File: src/rtl/hazard_ctrl.sv
// Pipeline hazard controller for the 5-stage MIPS core: latch/PC enables, stalls,
// flushes, halt drain and a saturating stall-cycle counter.
module hazard_ctrl #(
    parameter int CNT_W = 16
) (
    input  logic             CLK,
    input  logic             nRST,
    input  logic             ihit,
    input  logic             dhit,
    input  logic [4:0]       id_rs,
    input  logic [4:0]       id_rt,
    input  logic             id_uses_rt,
    input  logic             ex_dmemREN,
    input  logic [4:0]       ex_wsel,
    input  logic             mem_dmem_req,
    input  logic             mem_halt,
    input  logic             ex_pc_redirect,
    output logic             pc_en,
    output logic             if_id_en,
    output logic             if_id_flush,
    output logic             id_ex_stall,
    output logic             id_ex_flush,
    output logic             ex_mem_en,
    output logic             halted,
    output logic [CNT_W-1:0] stall_count
);

    typedef enum logic [1:0] {
        RUN    = 2'd0,
        DWAIT  = 2'd1,
        HALTED = 2'd2
    } state_t;

    state_t             state_q, state_d;
    logic [CNT_W-1:0]   stall_count_q, stall_count_d;
    logic               load_use;
    logic               dwait;
    logic               freeze;

    assign load_use = ex_dmemREN && (ex_wsel != 5'd0) &&
                      ((ex_wsel == id_rs) || (id_uses_rt && (ex_wsel == id_rt)));
    assign dwait    = mem_dmem_req && !dhit;
    // In DWAIT the outstanding access is released only by dhit, regardless of req.
    assign freeze   = (state_q == DWAIT) ? !dhit : dwait;

    always_ff @(posedge CLK or negedge nRST) begin
        if (!nRST) begin
            state_q       <= RUN;
            stall_count_q <= '0;
        end else begin
            state_q       <= state_d;
            stall_count_q <= stall_count_d;
        end
    end

    always_comb begin
        state_d     = state_q;
        pc_en       = 1'b1;
        if_id_en    = 1'b1;
        if_id_flush = 1'b0;
        id_ex_stall = 1'b0;
        id_ex_flush = 1'b0;
        ex_mem_en   = 1'b1;

        if (state_q == HALTED || mem_halt) begin
            state_d     = HALTED;
            pc_en       = 1'b0;
            if_id_en    = 1'b0;
            id_ex_stall = 1'b1;
            ex_mem_en   = 1'b0;
        end else if (freeze) begin
            state_d     = DWAIT;
            pc_en       = 1'b0;
            if_id_en    = 1'b0;
            id_ex_stall = 1'b1;
            ex_mem_en   = 1'b0;
        end else begin
            state_d = RUN;
            // A redirect keeps pc_en high even on an imem miss so the target is taken.
            if (ex_pc_redirect) begin
                if_id_flush = 1'b1;
                id_ex_flush = 1'b1;
            end else if (!ihit) begin
                pc_en       = 1'b0;
                if_id_en    = 1'b0;
                id_ex_stall = 1'b1;
            end else if (load_use) begin
                pc_en       = 1'b0;
                if_id_en    = 1'b0;
                id_ex_flush = 1'b1;
            end
        end
    end

    always_comb begin
        stall_count_d = stall_count_q;
        if (!pc_en && state_q != HALTED && stall_count_q != {CNT_W{1'b1}}) begin
            stall_count_d = stall_count_q + 1'b1;
        end
    end

    assign halted      = (state_q == HALTED);
    assign stall_count = stall_count_q;

endmodule

File: config.mk
export PLATFORM = asap7
export DESIGN_NAME = hazard_ctrl
export DESIGN_NICKNAME = d
export VERILOG_FILES = /design/src/rtl/hazard_ctrl.sv
export SDC_FILE = /design/constraint.sdc
export NUM_CORES = 1
export LEC_CHECK = 0
export BUFFER_PORTS_ARGS = -buffer_cell BUFx2_ASAP7_75t_R
export CORE_AREA = 1.5 1.5 7.4 9.9
export CORNER = TC
export DETAILED_ROUTE_END_ITERATION = 8
export DIE_AREA = 0 0 8.9 11.4
export GPL_TIMING_DRIVEN = 0
export SYNTH_ARGS = -nofsm -noshare
export SYNTH_HDL_FRONTEND = slang
export SYNTH_SLANG_ARGS = --single-unit
File: constraint.sdc
# times in ps, capacitances in fF
create_clock -name CLK -period 783 [get_ports CLK]
set_input_delay 195.75 -clock CLK [delete_from_list [all_inputs] [get_ports CLK]]
set_output_delay 195.75 -clock CLK [all_outputs]
set_load 10 [all_outputs]
Word level (Yosys, flattened, before mapping). Index checks and enable logic that the tools add are counted.

Equal/unequal tests: 6. Reductions and logical operators: 11. Multiplexer cells: 22. $add $sub $neg: 1.

Operators by type and width (count): two-way mux 1 bit (21); adder 16 x 1 -> 16 bit, second input constant (1); != test 16 bit, second input constant (1); equality test 5 bit (2); logical AND 1 bit (6); nonzero test 5 bit (1); equality test 2 x 1 -> 1 bit, second input constant (1); equality test 2 bit, second input constant (1); zero test 1 bit (2); logical OR 1 bit (2); two-way mux 2 bit (1); != test 2 bit, second input constant (1).

Output and inout bits: 23. Word-level logic and storage cells: 42. Bits of input ports: 24. Flip-flop bits (word level): 18.

Longest topological paths before layout. Gate-level depths: netlist of the first run.

Depth after elaboration: 12. Depth in mapped cells: 9. Gate-level depth less buffers: 6.

Worst setup path after synthesis of the first run. Ideal clock, no wire load.

Kind: input to output. Start point: in mem_halt. End point: out pc_en. Arrival time: 470.7 ps. Data required time: 587.2 ps. Setup slack: 116.5 ps. Stages: 8. Cell sequence: AO21x1 BUFx3 AO221x1 BUFx3 AO31x2 BUFx3 INVx1 BUFx2.

Word-level cells in the longest chain between the ends: 2.

Ends and longest elaborated chain: from (decl) (line 16) `input logic mem_halt,`; logical OR 1 bit (line 65) `if (state_q == HALTED || mem_halt) begin`; two-way mux 1 bit; to (decl) (line 18) `output logic pc_en,`.

No other way between the ends.

Final worst setup path of the first run.
Start point: in ex_wsel[4]. End point: out pc_en.

Word-level cells in the longest chain between the ends: 9.

Ends and longest elaborated chain: from (decl) (line 14) `input logic [4:0] ex_wsel,`; equality test 5 bit (line 41) `((ex_wsel == id_rs) || (id_uses_rt && (ex_wsel == id_rt)));`; logical AND 1 bit (line 41); logical OR 1 bit (line 41); logical AND 1 bit (*) (line 40) `assign load_use = ex_dmemREN && (ex_wsel != 5'd0) &&`; two-way mux 1 bit (*) (line 87) `end else if (load_use) begin`; two-way mux 1 bit (*) (line 83) `end else if (!ihit) begin`; two-way mux 1 bit (*) (line 80) `if (ex_pc_redirect) begin`; two-way mux 1 bit (*) (line 71) `end else if (freeze) begin`; two-way mux 1 bit (*) (line 65).

Every way passes the cells marked *; elsewhere a longest branch is shown, timed or not.

==> flow_summary_export.csv, run 1 <==
group,metric,value,unit
clocking,htree_levels,1,
global_routing,grt_pass1_wl,629,um
logic_synthesis,synthSimpleGateAreaFrac,18.7,%
floorplanning,fp-row-count,30,
routing,vias,1282,
status,status,"completed",
logic_synthesis,synth_fa_ha_area_share,0.736,%
global_routing,grt.total_usage,4.78,%
power_and_ir_drop,powerDensity,3970,nW/um^2
routing,routedWlPerCell,1.48,um
logic_synthesis,synth.area.top_cells,"DFFASRHQNx1 38%, XNOR2x2 11%, XNOR2x1 8.8%",
routing,drc,0,
layout,final_area,24.1,sq um
power_and_ir_drop,power_frac_seq,38.0,%
logic_synthesis,syn_area_per_cell,0.142,sq um
power_and_ir_drop,p_switching,0.0426,mW
power_and_ir_drop,clockPowerShare,17.6,%
timing,rsz0062_at_grt,"false",
critical_path,r2r_cells,7,
timing,fmax,1510,MHz
clocking,postCtsSetupBuffers,0,
routing,dr.pass1.iters,2,
logic_synthesis,synth_compound_area_share,11.9,%
logic_synthesis,synthCells,126,
clocking,clock_latency,46,ps
timing,period_needed,661,ps
clocking,ctsResizeCount,0,
clocking,postCtsHoldBufs,0,
logic_synthesis,ys_ff_latch,18,
power_and_ir_drop,ir_drop,1.76,mV
place,post-dp-hpwl,321,um
floorplanning,pin_count,47,
floorplanning,initial_core_util,37.4,%
critical_path,r2r_slack,441,ps
floorplanning,die_h,11.4,um
critical_path,startpoint_type,"input port",
critical_path,cp.arrival,465,ps
layout,drive_above_1_share,40.9,%
critical_path,critPathKind,"in2out",
critical_path,reg2reg_to,"stall_count[13]",
routing,drtAntennaViolNets,0,
layout,n_fill_cell,266,
timing,drv_slew,0,
layout,nets,218,
min_path,holdPathStages,1,
routing,wirelength,374,um
critical_path,crit_path_end_kind,"primary output",
power_and_ir_drop,p_total,0.0956,mW
logic_synthesis,synth_xor_area_share,20.5,%
routing,viasPerCell,5.07,
critical_path,required,587,ps
critical_path,crit_path_start,"ex_wsel[4]",
clocking,clock-sinks,18,
flow_run,maxCapViolCount,0,
power_and_ir_drop,p_leak,18.2,nW
clocking,cts_made_buffers,3,
global_routing,grt_max_degree,19,
floorplanning,die_area,101,sq um
timing,tns,0,ps
layout,fin_util,50.5,%
clocking,cts_tree,"done",
power_and_ir_drop,power_frac_comb,44.4,%
power_and_ir_drop,internal_power,0.0529,mW
min_path,holdPathEnd,"stall_count[7]",
logic_synthesis,yosysTopAreaCell,"DFFASRHQNx1",
place,numPortBuffers,46,
logic_synthesis,syn_area,17.8,sq um
timing,hold_viol_final,0,
timing,clock-skew-final,3.59,ps
layout,syn2layout_area_growth,35.0,%
clocking,clk_path_buf_depth,2,
min_path,hold_class,"reg2reg",
logic_synthesis,synth.distinct_cells,27,
global_routing,first_global_vias,1388,
place,finalWeightedCongestion,0.518,
clocking,root_buffer,"BUFx2",
layout,n_antenna_cell,0,
floorplanning,fp.dieW,8.90,um
critical_path,reg2reg_from,"stall_count[1]",
min_path,min_from,"stall_count[7]",
logic_synthesis,ys.warnings.count,1,
timing,worst_pin_slew,80.4,ps
logic_synthesis,yosysTopAreaCellShare,38.3,%
clocking,clk_pin_slew,32,ps
floorplanning,core-area,47.7,sq um
global_routing,grt-ovfl-total,0,
timing,finalSetupViolations,0,
routing,drt_iter0_drc,15,
logic_synthesis,synth_comb_area_leader,"XOR/XNOR gates",
place,dpl_cell_area,23.7,sq um
timing,period_share,84.4,%
logic_synthesis,ys_seq_area_share,38.3,%
power_and_ir_drop,switching_share,44.6,%
timing,relSlewSlack,74.9,%
critical_path,crit_fanout,10,
per-stage QoR:
step / hold WS [ps] / instances / setup WS (ps)
floorplan: 59.5 / 143 / 117
global placement: 61.9 / 249 / 124
detailed placement: 62.3 / 249 / 122
CTS: 61.0 / 253 / 121
global route: 64.0 / 253 / 114
finish: 61.3 / 253 / 122
worst max-delay path, stage by stage:
cell and delay, ps:
BUFx2 20, XNOR2x2 29, AND5x1 41, AO31x2 28, AO31x2 34, BUFx3 35, INVx1 20, BUFx2 24
BUFx2 34
power by group through the flow:
stage | Sequential [mW] | Clock [mW] | Combinational (mW)
final | 0.0363 | 0.0168 | 0.0424
after detailed placement | 0.0373 | 0 | 0.0428
after floorplan | 0.0364 | 0 | 0.0333
after global routing | 0.0369 | 0.0180 | 0.0443
after global placement | 0.0371 | 0 | 0.0425
after CTS | 0.0364 | 0.0174 | 0.0429
area by class of cell:
type	instances	area, sq um	share of cell area (%)
timing repair buffer	46	3.35	13.9
inverter	28	1.22	5.09
sequential	18	6.82	28.3
buffer	5	0.481	2.00
multi-input combinational	74	9.26	38.5
tap	60	1.75	7.27
tie	18	0.787	3.27
clock buffer	4	0.394	1.64
synthesized netlist by cell type (all sizes together):
cell type  instances
AO21               3
AO221              1
XOR2               1
AND2               2
AND4               8
OR3                2
OAI21              1
BUF                5
OA21               2
MAJ                1
TIEHI              1
INV               28
XNOR2             21
AO211              1
OA211              2
AND3               8
DFFASRHQN         18
OR4                6
AOI21              4
AO31               2
AND5               1
NOR2               7
OR5                1
how the worst max path moves through the flow:
| stage | endpoint | slack, ps | cells past startpoint |
|---|---|---|---|
| 2_1_floorplan | pc_en | 117 | 8 |
| 3_3_place_gp | pc_en | 124 | 9 |
| 3_5_place_dp | pc_en | 122 | 9 |
| 4_1_cts | pc_en | 121 | 9 |
| 5_1_grt | pc_en | 114 | 9 |
| 6_report | pc_en | 122 | 9 |
cells by family after synthesis:
kind of cell	count (synthesis)
adder cells (fa/ha/maj)	1
other	1
XOR/XNOR	22
buffers and inverters	33
flip-flops	18
AND/OR/NAND/NOR	35
AO/OA/AOI/OAI	16
cells in the final DEF (no fill, tap or decap):
cell type	n
AND2x2	2
BUFx3	3
AND4x1	8
AO21x1	3
AND3x1	7
AND3x2	1
XNOR2x2	12
MAJx2	1
OA211x2	2
TIEHIx1	18
AO211x2	1
DFFASRHQNx1	18
AO221x1	1
OR5x1	1
OA21x2	2
BUFx8	1
XOR2x2	1
OR3x1	2
AOI21x1	4
BUFx6f	1
OR4x1	6
AND5x1	1
OAI21x1	1
NOR2x1	7
XNOR2x1	9
AO31x2	2
BUFx2	50
INVx1	28
metal layers:
metal	share of wire (%)	routed length, um	GRT usage, %
M2	32	120	8.27
M3	53	197	10.5
M4	10	39	2.40
M5	4.0	15	1.95
M6	0	0	0
M7	0	0	0
registers in the layout (all words and copies together) (netlist names):
| signal | flops |
|---|---|
| stall_count | 16 |
| state_q | 2 |
Note: power is estimated with default switching activity, not from simulation.
==> run 2, diff against run 1 <==
--- a/config.mk
+++ b/config.mk
@@ -5,11 +5,12 @@
 export SDC_FILE = /design/constraint.sdc
 export NUM_CORES = 1
 export LEC_CHECK = 0
+export ABC_AREA = 1
 export BUFFER_PORTS_ARGS = -buffer_cell BUFx2_ASAP7_75t_R
-export CORE_AREA = 1.5 1.5 7.4 9.9
+export CORE_AREA = 1.5 1.5 8.1 10.9
 export CORNER = TC
 export DETAILED_ROUTE_END_ITERATION = 8
-export DIE_AREA = 0 0 8.9 11.4
+export DIE_AREA = 0 0 9.6 12.4
 export GPL_TIMING_DRIVEN = 0
 export SYNTH_ARGS = -nofsm -noshare
 export SYNTH_HDL_FRONTEND = slang
==> constraint.sdc (replaced) <==
# times in ps, capacitances in fF
create_clock -name CLK -period 560 [get_ports CLK]
set_input_delay 140 -clock CLK [delete_from_list [all_inputs] [get_ports CLK]]
set_output_delay 140 -clock CLK [all_outputs]
set_load 10 [all_outputs]
==> run 2 against run 1 <==
  * Sequential power fell by 41%
  * Final cell count rose by 17%
  * Utilization decreased by 2.5 points
  * Synthesized cell count rose by 28%
  * Clock power rose by 4%
  * Count of clock-buffer cells in the layout is 1 lower
==> flow_summary_export.csv, run 2 <==
group,metric,value,unit
power_and_ir_drop,powerDensity,1770,nW/um^2
logic_synthesis,synthSimpleGateAreaFrac,24.2,%
timing,rsz0062_at_grt,"false",
floorplanning,initial_core_util,37.6,%
logic_synthesis,syn_area_per_cell,0.141,sq um
routing,dr.pass1.iters,2,
floorplanning,pin_count,47,
clocking,cts_tree,"done",
timing,drv_slew,0,
logic_synthesis,synth_comb_area_leader,"simple AND/OR/NAND/NOR gates",
timing,clock-skew-final,3.47,ps
critical_path,startpoint_type,"input port",
logic_synthesis,yosysTopAreaCell,"DFFASRHQNx1",
logic_synthesis,ys_ff_latch,18,
logic_synthesis,synth_fa_ha_area_share,0,%
logic_synthesis,ys.warnings.count,1,
logic_synthesis,synth_xor_area_share,16.9,%
power_and_ir_drop,power_frac_comb,24.2,%
logic_synthesis,synth.distinct_cells,28,
critical_path,required,420,ps
power_and_ir_drop,power_frac_seq,41.9,%
timing,worst_pin_slew,86.9,ps
critical_path,critPathKind,"in2out",
floorplanning,die_h,12.4,um
logic_synthesis,ys_seq_area_share,30.0,%
routing,wirelength,410,um
logic_synthesis,syn_area,22.7,sq um
layout,nets,253,
layout,syn2layout_area_growth,27.7,%
timing,fmax,1880,MHz
clocking,ctsResizeCount,0,
routing,drt_iter0_drc,10,
power_and_ir_drop,p_leak,24.5,nW
timing,relSlewSlack,72.9,%
logic_synthesis,synthTopCellsByCount,"33 x OAI21x1, 21 x XOR2x2, 18 x DFFASRHQNx1, 16 x INVx1, 14 x NOR2x1",
power_and_ir_drop,internal_power,0.0332,mW
logic_synthesis,synth_compound_area_share,19.9,%
flow_run,maxCapViolCount,0,
global_routing,first_global_vias,1543,
clocking,postCtsHoldBufs,0,
status,status,"completed",
clocking,clk_pin_slew,31,ps
place,finalWeightedCongestion,0.516,
logic_synthesis,dominantRegCellSynth,"DFFASRHQNx1",
layout,drive_above_1_share,44.9,%
routing,routedWlPerCell,1.39,um
global_routing,grt_max_degree,19,
floorplanning,core-area,60.5,sq um
logic_synthesis,synth.area.top_cells,"DFFASRHQNx1 30%, OAI21x1 17%, XOR2x2 15%",
power_and_ir_drop,clockPowerShare,33.9,%
min_path,hold_class,"reg2reg",
clocking,cts_made_buffers,3,
logic_synthesis,synthCells,161,
routing,viasPerCell,5.12,
logic_synthesis,synthMostInstantiatedCell,"OAI21x1",
layout,final_common_cell,"BUFx2",
logic_synthesis,async_flop_share,100,%
timing,tns,0,ps
clocking,clock_latency,45,ps
place,dp_cells,292,
floorplanning,die_area,119,sq um
clocking,clock-sinks,18,
place,post-dp-hpwl,341,um
global_routing,grt-ovfl-total,0,
clocking,htree_levels,1,
routing,vias,1509,
layout,largest_reg_flops,16,
routing,drtAntennaViolNets,0,
power_and_ir_drop,p_switching,0.0181,mW
floorplanning,fp.dieW,9.60,um
timing,hold_viol_final,0,
critical_path,cp.arrival,391,ps
power_and_ir_drop,ir_drop,0.538,mV
global_routing,grt.total_usage,4.49,%
clocking,root_buffer,"BUFx2",
critical_path,r2r_slack,201,ps
clocking,clk_path_buf_depth,2,
place,numPortBuffers,46,
global_routing,grt_pass1_wl,681,um
power_and_ir_drop,switching_share,35.3,%
layout,n_antenna_cell,0,
timing,period_share,94.8,%
timing,finalSetupViolations,0,
timing,period_needed,531,ps
clocking,postCtsSetupBuffers,0,
logic_synthesis,yosysTopAreaCellShare,30.0,%
critical_path,crit_fanout,11,
layout,stdcell_count,295,
layout,layout_common_cells,"50 x BUFx2, 33 x OAI21x1, 21 x XOR2x2",
floorplanning,fp-row-count,34,
routing,drc,0,
critical_path,crit_path_end_kind,"primary output",
[run 2: cell types whose count changed after synthesis, sizes merged, moves of 4 or more]
cell | previous run | this run
OAI21 | 1 | 33
XOR2 | 1 | 21
XNOR2 | 21 | 3
NAND2 | 0 | 14
NOR2 | 7 | 19
AND4 | 8 | 1
AND3 | 8 | 2
OR4 | 6 | 0
NAND3 | 0 | 4
[run 2: routing by layer]
layer / vias up / wire length [um] / GRT usage [%]
M7: - / 0 / 0
M6: 0 / 0 / 0
M5: 0 / 25 / 2.19
M4: 18 / 44 / 2.00
M3: 65 / 182 / 8.46
M2: 813 / 157 / 9.46
M1: 613 / - / -
[run 2: cell families after synthesis]
group,after synthesis
simple gates,48
compound gates,39
buf+inv,31
xor+xnor,24
flops,18
other cells,1
[run 2: path summary, 6_finish.rpt]
check                           startpoint         endpoint  cells past startpoint
max                             ex_wsel[4]            pc_en                      9
min                        stall_count[15]  stall_count[15]                      1
max reg2reg                 stall_count[0]  stall_count[12]                      9
min reg2reg                stall_count[15]  stall_count[15]                      1
max in group asynchronous             nRST   stall_count[8]                      1
min in group asynchronous             nRST  stall_count[12]                      1
[run 2: final cells by class]
cell class,instances,area [sq um]
Timing Repair Buffer,46,3.35
Clock buffer,3,0.219
Sequential cell,18,6.82
Tap cell,68,1.98
Inverter,27,1.44
Buffer,4,0.539
Tie cell,18,0.787
Multi-Input combinational cell,111,13.9
Fill cell,340,31.4
[run 2: critical path, stage by stage]
cell and delay [ps]:
BUFx2 19, XOR2x2 34, NOR2x1 17, NAND3x1 21, AOI21x1 17, AOI21x1 43, BUFx6f 38, BUFx2 22
BUFx2 36
[run 2: power by group through the flow]
| stage | logic, mW | registers [mW] | clock network, mW |
|---|---|---|---|
| 6_report | 0.0124 | 0.0215 | 0.0174 |
| 3_5_place_dp | 0.0125 | 0.0223 | 0 |
| 4_1_cts | 0.0125 | 0.0215 | 0.0179 |
| 5_1_grt | 0.0132 | 0.0215 | 0.0189 |
| 3_3_place_gp | 0.0124 | 0.0223 | 0 |
| 2_1_floorplan | 0.00780 | 0.0223 | 0 |
[run 2: metrics by stage]
step | setup slack (ps) | utilization [%] | hold WS, ps | total power [mW] | area (sq um)
floorplan | 2.74 | - | 53.6 | 0.0301 | 23.5
global placement | 27.5 | 47.6 | 55.5 | 0.0347 | 28.8
detailed placement | 29.0 | 47.6 | 56.3 | 0.0348 | 28.8
CTS | 28.4 | 48.0 | 54.8 | 0.0519 | 29.0
global route | 19.4 | 48.0 | 56.7 | 0.0536 | 29.0
finish | 29.2 | 48.0 | 55.3 | 0.0513 | 29.0
==> run 3, diff against run 2 <==
--- a/config.mk
+++ b/config.mk
@@ -7,10 +7,10 @@
 export LEC_CHECK = 0
 export ABC_AREA = 1
 export BUFFER_PORTS_ARGS = -buffer_cell BUFx2_ASAP7_75t_R
-export CORE_AREA = 1.5 1.5 8.1 10.9
+export CORE_AREA = 1 1 7.6 10.4
 export CORNER = TC
 export DETAILED_ROUTE_END_ITERATION = 8
-export DIE_AREA = 0 0 9.6 12.4
+export DIE_AREA = 0 0 8.6 11.4
 export GPL_TIMING_DRIVEN = 0
 export SYNTH_ARGS = -nofsm -noshare
 export SYNTH_HDL_FRONTEND = slang
==> run 3 against run 2 <==
  * Non-clock buffer count stayed put
  * Flip-flop and latch count stayed put
  * Register-to-register slack is essentially flat
  * Utilization increased by 0.40 points
  * Critical path type unchanged
  * Sequential power about the same
  * Final cell count is the same
  * Global-route usage is 0.81 points higher
==> flow_summary_export.csv, run 3 (synthesis gave the netlist of run 2 again) <==
group,metric,value,unit
place,finalWeightedCongestion,0.538,
clocking,postCtsSetupBuffers,0,
global_routing,grtUsagem2,9.69,%
critical_path,critPathKind,"in2out",
routing,routedWlPerCell,1.32,um
critical_path,crit_path_end_kind,"primary output",
clocking,root_buffer,"BUFx2",
global_routing,grt.total_usage,5.29,%
layout,n_fill_cell,345,
routing,viasPerCell,5.08,
timing,finalSetupViolations,0,
clocking,clock_latency,45,ps
floorplanning,pin_count,47,
clocking,cts_made_buffers,3,
timing,period_needed,532,ps
routing,dr.pass1.iters,2,
routing,vias,1498,
timing,fmax,1880,MHz
critical_path,crit_top_cell,"BUFx2",
power_and_ir_drop,ir_drop,0.479,mV
layout,final_area,29.0,sq um
floorplanning,fp-row-count,34,
timing,hold_viol_final,0,
critical_path,worstPathCellList,"BUFx2 > XOR2x2 > NOR2x1 > NAND3x1 > AOI21x1 > AOI21x1 > BUFx6f > BUFx2 > BUFx2",
global_routing,grt_max_degree,19,
routing,drc,0,
layout,final_common_cell,"BUFx2",
timing,period_share,95.0,%
place,post-dp-hpwl,335,um
critical_path,startpoint_type,"input port",
global_routing,first_global_vias,1573,
timing,drv_slew,0,
clocking,clk_pin_slew,31,ps
clocking,htree_levels,1,
min_path,hold_class,"reg2reg",
layout,stdcell_count,295,
global_routing,grt.busiest_layer,"M3",
clocking,postCtsHoldBufs,0,
clocking,clock-sinks,18,
power_and_ir_drop,powerDensity,1750,nW/um^2
clocking,cts_tree,"done",
power_and_ir_drop,p_leak,24.5,nW
timing,tns,0,ps
timing,clock-skew-final,4.50,ps
timing,rsz0062_at_grt,"false",
layout,layout_common_cells,"50 x BUFx2, 33 x OAI21x1, 21 x XOR2x2",
global_routing,grt-ovfl-total,0,
critical_path,required,420,ps
timing,relSlewSlack,71.8,%
timing,worst_pin_slew,90.4,ps
routing,drt_iter0_drc,15,
layout,n_antenna_cell,0,
routing,wirelength,388,um
critical_path,crit_fanout,11,
critical_path,cp.arrival,392,ps
global_routing,grt.m4_usage,2.95,%
layout,multiInputGateArea,13.9,sq um
layout,syn2layout_area_growth,27.7,%
place,dpl_cell_area,28.8,sq um
layout,drive_above_1_share,44.9,%
floorplanning,die_h,11.4,um
floorplanning,die_area,98.0,sq um
clocking,clk_path_buf_depth,2,
floorplanning,initial_core_util,37.9,%
critical_path,max_stage_delay,45,ps
floorplanning,fp.dieW,8.60,um
place,dp_cells,292,
routing,drtAntennaViolNets,0,
layout,largest_reg_flops,16,
floorplanning,core-area,60.0,sq um
clocking,ctsResizeCount,0,
layout,nets,253,
flow_run,maxCapViolCount,0,
place,numPortBuffers,46,
status,status,"completed",
global_routing,grtUsagem3,11.0,%
global_routing,grt_pass1_wl,680,um
critical_path,slowest_stage,"AOI21x1",
layout,final-seq-area,6.82,sq um
[run 3: cell counts in the layout (fill, tap and decap cells not counted)]
Identical to the previous run, type by type.
[run 3: power by group]
part	leakage (nW)	total (mW)	internal (mW)	switching, mW
Combinational	21.6	0.0124	0.00604	0.00637
Clock	0.205	0.0168	0.00561	0.0112
Sequential	2.65	0.0215	0.0215	0
Total	24.5	0.0507	0.0332	0.0176
[run 3: stage by stage]
step | worst slack (ps) | power (mW) | hold slack (ps) | util, %
2_1_floorplan | 2.74 | 0.0301 | 53.6 | -
3_3_place_gp | 25.2 | 0.0348 | 55.3 | 48.0
3_5_place_dp | 26.2 | 0.0348 | 56.0 | 48.0
4_1_cts | 26.2 | 0.0516 | 54.5 | 48.4
5_1_grt | 15.3 | 0.0533 | 55.9 | 48.4
6_report | 27.9 | 0.0507 | 53.7 | 48.4
[run 3: worst paths after layout]
path / slack [ps] / startpoint / endpoint / cells past startpoint
max: 28 / ex_wsel[4] / pc_en / 9
min: 54 / stall_count[15] / stall_count[15] / 1
max reg2reg: 202 / stall_count[0] / stall_count[2] / 9
min reg2reg: 54 / stall_count[15] / stall_count[15] / 1
max in group asynchronous: 437 / nRST / stall_count[14] / 1
min in group asynchronous: 99 / nRST / stall_count[4] / 1
[run 3: critical path, delay by kind of cell]
family	cells	cell delay [ps]
buf+inv	4	115
xor+xnor	1	34
compound gates	2	62
simple gates	2	38
[run 3: cell type report]
cell class              count  share of cell area (%)
plain buffers               4                    1.86
well taps                  68                    6.83
clock buffers               3                   0.753
inverters                  27                    4.97
tie cells                  18                    2.71
multi-input cells         111                    47.8
repair buffers             46                    11.6
flip-flops and latches     18                    23.5
[run 3: routing by layer]
| layer | wire length, um | share of wire [%] |
|---|---|---|
| M7 | 0 | 0 |
| M6 | 0 | 0 |
| M5 | 14 | 3.6 |
| M4 | 44 | 11 |
| M3 | 200 | 52 |
| M2 | 129 | 33 |
